===== src/rtl/pixel_packer.sv =====
// Packs a BMP-ordered byte stream (B,G,R per pixel, padded rows) into 24-bit pixels
// with x/y coordinates, sync flags and a per-frame completion count.
module pixel_packer #(
  parameter int LOC_SIZE   = 16,
  parameter int PIXEL_SIZE = 24
) (
  input  logic                  clk,
  input  logic                  reset_n,
  input  logic                  en,
  input  logic [LOC_SIZE-1:0]   width,
  input  logic [LOC_SIZE-1:0]   height,
  input  logic [1:0]            padding,
  input  logic                  byte_valid,
  input  logic [7:0]            byte_data,
  output logic                  byte_ready,
  input  logic                  pix_ready,
  output logic                  pix_valid,
  output logic [PIXEL_SIZE-1:0] pix_data,
  output logic [LOC_SIZE-1:0]   x,
  output logic [LOC_SIZE-1:0]   y,
  output logic                  hsync,
  output logic                  vsync,
  output logic [LOC_SIZE-1:0]   frame,
  output logic                  frame_done
);

  typedef enum logic [1:0] {B0, B1, B2, PAD} state_e;

  state_e                state_q;
  logic [7:0]            byte0_q, byte1_q;
  logic [LOC_SIZE-1:0]   width_q, height_q, col_q, row_q, frame_q, x_q, y_q;
  logic [1:0]            padding_q, padCnt_q;
  logic                  start_q, pixValid_q, hsync_q, vsync_q, last_q;
  logic [PIXEL_SIZE-1:0] pixData_q;

  logic                  xfer, load, accept, rowEnd, frameEnd, geomOk;
  logic [PIXEL_SIZE-1:0] pixData_d;

  // While start_q is set the geometry has not been captured yet, so no bytes are taken.
  always_comb begin
    byte_ready = 1'b0;
    if (en) begin
      case (state_q)
        B0:      byte_ready = !start_q;
        B2:      byte_ready = !pixValid_q || pix_ready;
        default: byte_ready = 1'b1;
      endcase
    end
  end

  assign geomOk    = (width != '0) && (height != '0);
  assign xfer      = byte_valid && byte_ready;
  assign load      = xfer && (state_q == B2);
  assign accept    = en && pixValid_q && pix_ready;
  assign rowEnd    = (col_q == width_q - LOC_SIZE'(1));
  assign frameEnd  = rowEnd && (row_q == height_q - LOC_SIZE'(1));
  assign pixData_d = PIXEL_SIZE'({byte_data, byte1_q, byte0_q});

  always_ff @(posedge clk or negedge reset_n) begin
    if (!reset_n) begin
      state_q    <= B0;
      byte0_q    <= '0;
      byte1_q    <= '0;
      width_q    <= '0;
      height_q   <= '0;
      padding_q  <= '0;
      padCnt_q   <= '0;
      col_q      <= '0;
      row_q      <= '0;
      frame_q    <= '0;
      x_q        <= '0;
      y_q        <= '0;
      start_q    <= 1'b1;
      pixValid_q <= 1'b0;
      pixData_q  <= '0;
      hsync_q    <= 1'b0;
      vsync_q    <= 1'b0;
      last_q     <= 1'b0;
    end else begin
      if (load) begin
        pixValid_q <= 1'b1;
        pixData_q  <= pixData_d;
        x_q        <= col_q;
        y_q        <= row_q;
        hsync_q    <= (col_q == '0);
        vsync_q    <= (col_q == '0) && (row_q == '0);
        last_q     <= frameEnd;
      end else if (accept) begin
        pixValid_q <= 1'b0;
      end

      // last_q still describes the pixel leaving the output register on this edge.
      if (accept && last_q) begin
        frame_q <= frame_q + LOC_SIZE'(1);
      end

      if (en) begin
        case (state_q)
          B0: begin
            if (start_q) begin
              if (geomOk) begin
                width_q   <= width;
                height_q  <= height;
                padding_q <= padding;
                start_q   <= 1'b0;
              end
            end else if (xfer) begin
              byte0_q <= byte_data;
              state_q <= B1;
            end
          end
          B1: begin
            if (xfer) begin
              byte1_q <= byte_data;
              state_q <= B2;
            end
          end
          B2: begin
            if (xfer) begin
              if (rowEnd) begin
                col_q    <= '0;
                padCnt_q <= '0;
                state_q  <= (padding_q != 2'd0) ? PAD : B0;
                if (frameEnd) begin
                  row_q   <= '0;
                  start_q <= 1'b1;
                end else begin
                  row_q <= row_q + LOC_SIZE'(1);
                end
              end else begin
                col_q   <= col_q + LOC_SIZE'(1);
                state_q <= B0;
              end
            end
          end
          PAD: begin
            if (xfer) begin
              padCnt_q <= padCnt_q + 2'd1;
              if (padCnt_q == padding_q - 2'd1) begin
                state_q <= B0;
              end
            end
          end
          default: state_q <= B0;
        endcase
      end
    end
  end

  assign pix_valid  = pixValid_q;
  assign pix_data   = pixData_q;
  assign x          = x_q;
  assign y          = y_q;
  assign hsync      = hsync_q;
  assign vsync      = vsync_q;
  assign frame      = frame_q;
  assign frame_done = accept && last_q;

endmodule

===== config.mk =====
export PLATFORM = ihp-sg13g2
export DESIGN_NAME = pixel_packer
export DESIGN_NICKNAME = d
export VERILOG_FILES = /design/src/rtl/pixel_packer.sv
export SDC_FILE = /design/constraint.sdc
export NUM_CORES = 1
export LEC_CHECK = 0
export BUFFER_PORTS_ARGS = -buffer_cell sg13g2_buf_2
export CORE_MARGIN = 25
export CORE_UTILIZATION = 43
export DETAILED_ROUTE_END_ITERATION = 7
export GPL_TIMING_DRIVEN = 0
export PLACE_DENSITY = 0.66
export SLEW_MARGIN = 30
export SYNTH_ARGS = -nofsm -noshare
export SYNTH_HDL_FRONTEND = slang
export SYNTH_SLANG_ARGS = --single-unit

===== constraint.sdc =====
create_clock -name clk -period 1.6 [get_ports clk]
set_input_delay 0.08 -clock clk [delete_from_list [all_inputs] [get_ports clk]]
set_output_delay 0.08 -clock clk [all_outputs]
set_load 0.01 [all_outputs]

==> out/metrics.cfg, run 1 <==
[status]
status = finished, violations left
violations = fanout limit, setup timing

[synth]
postSynthRegisterBits = 163
yosys_warnings = 1
synth_top_area_cell = dfrbpq_1
synth_area_um2 = 14800
synth_cell_types = 30
synth.most_common_cell = dfrbpq_1
synthTopCellsByCount = 163 x dfrbpq_1, 103 x mux2_1, 49 x buf_1, 46 x o21ai_1, 42 x nand2_1
netlist.area_leader.share = 0.539
avgSynthCellArea_um2 = 19.2
synthTopCellsByArea = dfrbpq_1 54%, mux2_1 13%, xnor2_1 2.9%, o21ai_1 2.8%, buf_1 2.4%
synthFlopType = dfrbpq_1
syn_inst = 771
synth-seq-area-share = 0.539
synthesis.nets = 818

[cts]
cts_tree = built
clock_sinks = 163
clock_latency_ps = 370
clkTransAtPathRegs_ps = 30
cts_max_path_buffers = 3
root_buffer = buf_8
cts_htree_levels = 5
cts_buffers = 49

[sta]
fin_crit_ps = 1880
drv_fanout = 1
skew_ps = 10.6
worstMarginPinSlew_ps = 287
relSlewSlack = 0.885
hold_slack_ps = 198
fin_crit_sh = 1.17
finalMaxSlewViolations = 0
finalHoldViolCount = 0
setup_slack_ps = -275
finalSetupTns_ps = -8180
rsz0062_at_grt = yes
setup_violations = 38
max_freq_ghz = 0.533

[die]
die_height_um = 236
start_util = 0.442
ios = 124
num_rows = 48
die_w_um = 236
core_area_um2 = 33500
die_area_um2 = 55500
n_tap_cell = 0

[route]
drt_iter0_markers = 273
drc_errors = 0
routed_wl_um = 32300
vias_per_cell = 6.08
dr_total_vias = 6589
wl_per_cell_um = 29.8
first_pass_iters = 4
ant_nets = 0

[critical_path]
timing.critical_path.buf_inv = 5
crit_top_cell = buf_16
cp_max_fo = 8
cp.required_ps = 1850
critPathTopFamily = simple AND/OR/NAND/NOR gates
max_stage_delay_ps = 280
path_class = reg -> reg
crit_path_cell_trace = buf_8 -> or4_1 -> nor4_1 -> a221oi_1 -> a21o_1 -> nor4_2 -> nand3_1 -> buf_4 -> buf_16 -> buf_16 -> buf_16 -> a22oi_1 -> o21ai_1
critPathArrivalTime_ps = 2120
cp-start-kind = register
cp-end-kind = register
critPathSlowestCell = or4_1

[place]
dp_hpwl_um = 24300
routabilityCongestion = 0.569
dp_cells = 955
port_buffers = 123

[power_and_ir_drop]
clkPwrFrac = 0.349
p_comb_frac = 0.117
vdd_drop_max_v = 0.0105
power_switching_mw = 2.25
p_int_mw = 10.2
power_frac_seq = 0.534
p_per_area_nw_per_um2 = 640
total_leakage_power_nw = 1050
swShare = 0.182

[hold_path]
worstHoldPathType = in -> reg

[global_route]
antenna_found_initial = 0
gr-usage-all-layers = 0.0775
grt_overflow = 0
grt_pass1_wl_um = 49100
grt_pass1_vias = 6923
grt_max_degree = 17

[final_layout]
n_antenna_cell = 0
fin_cells = 1083
syn2layout_area_growth_pct = 30.8
final_util = 0.578
drive_gt1_frac = 0.229
finish.net_count = 1129
nFillCells = 1692

[run]
max_cap_violations = 0

worst min-delay path, delay by kind of cell:
family	cells	cell delay (ps)
buffers and inverters	1	60
and+or+nand+nor	3	260
AOI/OAI and AO/OA	1	100
what timing repair did:
item	in CTS	in global routing
setup buffers	27	16
gates resized for setup	63	19
pin swaps	31	23
endpoints found under the setup margin	94	88
hold buffers	45	0
endpoints found under the hold margin	61	0
registers in the layout, summed over array words and instances (netlist names):
register / count
state_q: 2
height_q: 16
x: 16
pix_valid: 1
padding_q: 2
padCnt_q: 2
frame: 16
last_q: 1
pix_data: 24
start_q: 1
hsync: 1
byte0_q: 8
y: 16
byte1_q: 8
width_q: 16
row_q: 16
col_q: 16
vsync: 1
power by group through the flow:
stage                     Clock (mW)  Sequential, mW  Combinational [mW]
after floorplan                    0            6.69               0.695
after global placement             0            6.68                1.32
after detailed placement           0            6.67                1.38
after CTS                       4.37            6.63                1.48
after global routing            4.56            6.69                1.59
final                           4.33            6.63                1.45
cells in the final DEF, fill, tap and decap left out, types with 14 or more instances in the layout:
cell type / synthesis / final
xnor2_1: 30 / 30
o21ai_1: 46 / 46
nor3_1: 18 / 14
a21o_1: 18 / 18
nor2_1: 23 / 22
nor2b_1: 18 / 17
nand4_1: 23 / 23
buf_2: 15 / 148
buf_1: 49 / 113
dlygate4sd3_1: 0 / 45
xor2_1: 15 / 15
nand2_1: 42 / 40
buf_16: 0 / 22
and2_1: 31 / 29
inv_1: 24 / 27
nor4_1: 32 / 28
buf_8: 2 / 44
dfrbpq_1: 163 / 162
nand3_1: 35 / 35
mux2_1: 103 / 103
routing by layer:
| layer | wire, µm | vias to the layer above | global-route usage |
|---|---|---|---|
| Metal3 | 15600 | 108 | 0.135 |
| Metal5 | 25 | - | 0 |
| Metal4 | 972 | 2 | 0.00253 |
| Metal2 | 15700 | 3007 | 0.177 |
| Metal1 | - | 3472 | - |
final cells by class:
class	count	area, µm²	area share
sequential	163	7990	0.412
timing repair buffer	270	2960	0.153
buffer	62	601	0.0310
clock inverter	3	16.3	0.000842
multi-input combinational	512	6190	0.319
clock buffer	49	1500	0.0776
inverter	24	131	0.00674
path summary, 6_finish.rpt:
path                            cells past startpoint       start         to  slack, ps
worst min register to register                      1   frame[15]  frame[15]        270
worst max register to register                     13  width_q[0]   row_q[6]       -280
min in group asynchronous                           3     reset_n       x[6]        280
max in group asynchronous                           5     reset_n   col_q[8]        730
worst max-delay path                               13  width_q[0]   row_q[6]       -280
worst min-delay path                                5    width[5]    start_q        200
stage by stage:
stage | setup WS, ps | power (mW) | cell area (µm²)
2_1_floorplan | -21.5 | 7.38 | 14800
3_3_place_gp | -752 | 8.00 | 15900
3_5_place_dp | -713 | 8.05 | 16400
4_1_cts | -249 | 12.5 | 19200
5_1_grt | -362 | 12.8 | 19400
6_report | -275 | 12.4 | 19400
logic make-up (layout without fill, tap and decap cells):
group                  Yosys count  after routing  synth area share
XOR/XNOR                        45             45            0.0441
AND/OR/NAND/NOR                270            270             0.175
buffers and inverters           96            408            0.0511
flip-flops                     163            163             0.539
AO/OA/AOI/OAI                   94             94            0.0653
multiplexers                   103            103             0.126
No activity file was read; power rests on OpenSTA's default activity.
==> run 2, diff against run 1 <==
--- a/config.mk
+++ b/config.mk
@@ -5,12 +5,11 @@
 export SDC_FILE = /design/constraint.sdc
 export NUM_CORES = 1
 export LEC_CHECK = 0
-export BUFFER_PORTS_ARGS = -buffer_cell sg13g2_buf_2
 export CORE_MARGIN = 25
 export CORE_UTILIZATION = 43
 export DETAILED_ROUTE_END_ITERATION = 7
+export DONT_BUFFER_PORTS = 1
 export GPL_TIMING_DRIVEN = 0
-export PLACE_DENSITY = 0.66
 export SLEW_MARGIN = 30
 export SYNTH_ARGS = -nofsm -noshare
 export SYNTH_HDL_FRONTEND = slang
==> run 2 against run 1 <==
Global-route usage decreased by 0.34 points. Sequential power rose by 2%. Power down 2.4%. The run ends with hold timing, fanout limit, setup timing unresolved. Final cell count shrank 12%. Critical path depth is 1 higher. Count of clock-buffer cells in the layout is the same. Combinational power is 30% lower. Register-to-register slack improved by 30 ps. Clock skew shrank 4.1 ps.
==> out/metrics.cfg, run 2 (synthesis results as in run 1) <==
[status]
status = finished, violations left
violations = hold timing, fanout limit, setup timing

[critical_path]
r2r_cells = 14
cp-start-kind = register
cp.required_ps = 1850
critPathArrivalTime_ps = 2090
cp.depth = 14
critPathTopFamily = simple AND/OR/NAND/NOR gates
cp-end-kind = register
ff2ff_setup_slack_ps = -250
crit_path_cell_trace = buf_8 -> or4_1 -> nor3_2 -> mux2_1 -> nand3_1 -> nor4_2 -> nand3_1 -> buf_4 -> buf_8 -> buf_16 -> buf_16 -> buf_16 -> a22oi_1 -> o21ai_1
critPathSlowestCell = or4_1
cp-startpoint = width_q[1]
r2r-start = width_q[1]
timing.critical_path.buf_inv = 6
timing.rr.end = row_q[7]
max_stage_delay_ps = 270
crit_top_cell = buf_16
cp_max_fo = 8
endpoint = row_q[7]
path_class = reg -> reg

[final_layout]
final_area_um2 = 18400
final_cell_mix = 162 x dfrbpq_1, 103 x mux2_1, 95 x buf_1
finish.net_count = 1001
n_antenna_cell = 0
nFillCells = 1706
final_common_cell = dfrbpq_1
syn2layout_area_growth_pct = 24.1
drive_gt1_frac = 0.147
largest_register_ffs = 24

[global_route]
antenna_found_initial = 0
grt_max_degree = 121
grt_overflow = 0
grt_pass1_wl_um = 46900
gr-usage-all-layers = 0.0740
grt_pass1_vias = 6403

[route]
drt_iter0_markers = 323
routed_wl_um = 31300
first_pass_iters = 4
wl_metal3_um = 15200
dr_total_vias = 6138
metal2_length_um = 15600
drc_errors = 0
maxUsedRoutingLayer = Metal4
ant_nets = 0
wl_metal4_um = 482
vias_per_cell = 6.43
wl_per_cell_um = 32.7

[sta]
skew_ps = 6.56
finalMaxSlewViolations = 0
fin_crit_sh = 1.15
finalHoldViolCount = 114
setup_slack_ps = -246
relSlewSlack = 0.856
drv_fanout = 1
rsz0062_at_grt = yes
finalSetupTns_ps = -6420
hold_slack_ps = -130
worstMarginPinSlew_ps = 360
fin_crit_ps = 1850
setup_violations = 38
max_freq_ghz = 0.542

[die]
start_util = 0.442
ios = 124
n_tap_cell = 0
die_w_um = 236
num_rows = 48
die_area_um2 = 55500
core_area_um2 = 33500
die_height_um = 236

[cts]
cts_buffers = 49
cts_max_path_buffers = 3
clkTransAtPathRegs_ps = 30
cts_tree = built
root_buffer = buf_8
clock_latency_ps = 370
cts_htree_levels = 5
clock_sinks = 163

[power_and_ir_drop]
vdd_drop_max_v = 0.00902
p_per_area_nw_per_um2 = 658
total_leakage_power_nw = 1100

[place]
place_area_um2 = 15100
dp_hpwl_um = 21700
port_buffers = 0
routabilityCongestion = 0.538

[run]
max_cap_violations = 0

[hold_path]
worstHoldPathType = in -> async

==> run 2: worst reg2reg max path, stage by stage (launching register included) <==
cell	delay (ps)
dfrbpq_1	180
buf_8	80
or4_1	270
nor3_2	100
mux2_1	120
nand3_1	120
nor4_2	190
nand3_1	120
buf_4	100
buf_8	80
buf_16	70
buf_16	70
buf_16	70
a22oi_1	90
o21ai_1	60
==> run 2: metrics by stage <==
step	cells	power [mW]	worst slack, ps	util	hold WS (ps)
5_1_grt	955	12.5	-367	0.549	41.3
3_3_place_gp	771	7.64	-370	0.442	203
4_1_cts	934	12.1	-264	0.538	2.72
3_5_place_dp	804	7.69	-725	0.450	203
6_report	955	12.1	-246	0.549	-130
2_1_floorplan	771	7.38	-21.5	-	177
==> run 2: final cells by class <==
type                       instances  area, µm²  area share
sequential                       163       7990       0.434
multi-input combinational        512       6250       0.340
timing repair buffer             139       1860       0.101
clock buffer                      49       1500      0.0818
buffer                            65        650      0.0353
inverter                          24        131     0.00710
clock inverter                     3       16.3    0.000888
==> run 2: what timing repair did <==
action                     in CTS  in global routing
hold endpoints to repair      109                  4
hold buffers                   48                  3
setup buffers                  34                 15
resized for setup              62                 33
pin swaps                      40                 15
setup endpoints to repair      67                 88
==> run 2: power breakdown <==
group	total, mW	switching (mW)	internal (mW)
Clock	4.31	1.34	2.97
Combinational	1.02	0.428	0.593
Sequential	6.78	0.369	6.41
==> run 2: worst min-delay path by stage <==
| stage | slack [ps] | cells after the start | to |
|---|---|---|---|
| after detailed placement | 200 | 2 | state_q[0] |
| after global placement | 200 | 2 | state_q[0] |
| final | -130 | 0 | x[7] |
| after global routing | 40 | 0 | x[7] |
| after floorplan | 180 | 0 | byte0_q[0] |
| after CTS | 3 | 3 | frame[0] |
==> run 2: per-layer routing <==
layer	track usage	vias up
Metal3	0.129	75
Metal2	0.171	2848
Metal4	0	0
Metal5	0	-
Metal1	-	3215
==> run 3, diff against run 2 <==
--- a/config.mk
+++ b/config.mk
@@ -5,7 +5,7 @@
 export SDC_FILE = /design/constraint.sdc
 export NUM_CORES = 1
 export LEC_CHECK = 0
-export CORE_MARGIN = 25
+export CORE_MARGIN = 30
 export CORE_UTILIZATION = 43
 export DETAILED_ROUTE_END_ITERATION = 7
 export DONT_BUFFER_PORTS = 1
==> run 3 against run 2 <==
The run still ends with hold timing, fanout limit, setup timing unresolved. Non-clock buffer count up 7. Sequential cell count unchanged. First-iteration DRC count down 16%. Via count up 1.5%. Wire length up 8.0%. Largest cell class unchanged.
==> out/metrics.cfg, run 3 (synthesis results as in run 1) <==
[status]
status = finished, violations left
violations = hold timing, fanout limit, setup timing

[place]
port_buffers = 0
dp_cells = 804
dp_hpwl_um = 22800
routabilityCongestion = 0.542
pre_cts_ws_ps = -762

[cts]
cts_max_path_buffers = 3
clock_sinks = 163
root_buffer = buf_8
cts_tree = built
cts_buffers = 49
cts_htree_levels = 5
clkTransAtPathRegs_ps = 30
clock_latency_ps = 380

[sta]
finalHoldViolCount = 63
drv_fanout = 1
fin_crit_sh = 1.17
skew_ps = 12.8
max_freq_ghz = 0.534
rsz0062_at_grt = yes
relSlewSlack = 0.866
fin_crit_ps = 1870
setup_violations = 36
worstMarginPinSlew_ps = 337
finalMaxSlewViolations = 0
setup_slack_ps = -273
hold_slack_ps = -147
finalSetupTns_ps = -6810

[die]
start_util = 0.432
die_w_um = 246
ios = 124
n_tap_cell = 0
core_area_um2 = 34300
die_height_um = 246
num_rows = 49
die_area_um2 = 60300

[final_layout]
fin_cells = 962
regArea_um2 = 8000
n_antenna_cell = 0
final_common_cell = dfrbpq_1
syn2layout_area_growth_pct = 24.4
finish.net_count = 1008
nFillCells = 1776
largest_register_ffs = 24
drive_gt1_frac = 0.147
multiInputGateArea_um2 = 6210
final_cell_mix = 153 x dfrbpq_1, 103 x mux2_1, 101 x buf_1

[power_and_ir_drop]
vdd_drop_max_v = 0.00911
p_total_mw = 12.1
p_per_area_nw_per_um2 = 658
total_leakage_power_nw = 1150

[global_route]
grt_max_degree = 84
antenna_found_initial = 0
grt_pass1_vias = 6292
gr-usage-all-layers = 0.0693
grt_overflow = 0
grt_pass1_wl_um = 47900

[critical_path]
critPathTopFamily = simple AND/OR/NAND/NOR gates
cp_max_fo = 6
critPathSlowestCell = dfrbpq_1
cp.required_ps = 1830
max_stage_delay_ps = 230
cp-end-kind = register
path_class = reg -> reg
timing.critical_path.buf_inv = 4
cp-start-kind = register
crit_path_cell_trace = nor4_2 -> and3_2 -> nand3_1 -> a21o_1 -> nor4_2 -> nand3_1 -> buf_2 -> buf_1 -> nand2b_2 -> buf_8 -> buf_1 -> o21ai_1
critPathArrivalTime_ps = 2100

[route]
ant_nets = 0
wl_per_cell_um = 35.1
wl_metal4_um = 822
maxUsedRoutingLayer = Metal5
drt_iter0_markers = 271
wl_metal3_um = 16400
drc_errors = 0
vias_per_cell = 6.48
first_pass_iters = 4
metal2_length_um = 16500
dr_total_vias = 6232
routed_wl_um = 33800

[hold_path]
worstHoldPathType = in -> async

[run]
max_cap_violations = 0

-- run 3: area by class of cell --
cell class              count  share of cell area
clock buffers              49              0.0816
flip-flops and latches    163               0.434
clock inverters             3            0.000885
inverters                  24             0.00738
multi-input cells         512               0.337
repair buffers            152               0.106
plain buffers              59              0.0336
-- run 3: layer usage --
metal / GRT usage / vias up
Metal5: 0 / -
Metal4: 0.000781 / 2
Metal3: 0.122 / 113
Metal2: 0.158 / 2880
Metal1: - / 3237
-- run 3: what timing repair did --
item                                    in CTS  in global routing
gates resized for setup                     56                 37
endpoints found under the setup margin      85                 87
hold buffers                                52                  8
pin swaps                                   27                 31
endpoints found under the hold margin       79                  2
setup buffers                               28                 20
cloned                                       0                  0
-- run 3: worst paths after layout --
path                            slack (ps)  cells after the start        from         end
worst max-delay path                  -270                     12  width_q[6]    row_q[9]
worst min-delay path                  -150                      0     reset_n     start_q
worst max register to register        -270                     12  width_q[6]    row_q[9]
worst min register to register         300                      2     start_q     start_q
max in group asynchronous              480                      4     reset_n  byte0_q[5]
min in group clk                        30                      5          en    col_q[2]
-- run 3: where the power goes --
group	internal [mW]	switching, mW
clock network	2.97	1.33
logic	0.587	0.433
registers	6.41	0.405
total	9.97	2.17
-- run 3: metrics by stage --
stage               cell area [µm²]  utilization
floorplan                     14800            -
global placement              14800        0.432
detailed placement            15100        0.439
CTS                           18000        0.524
global route                  18400        0.537
finish                        18400        0.537
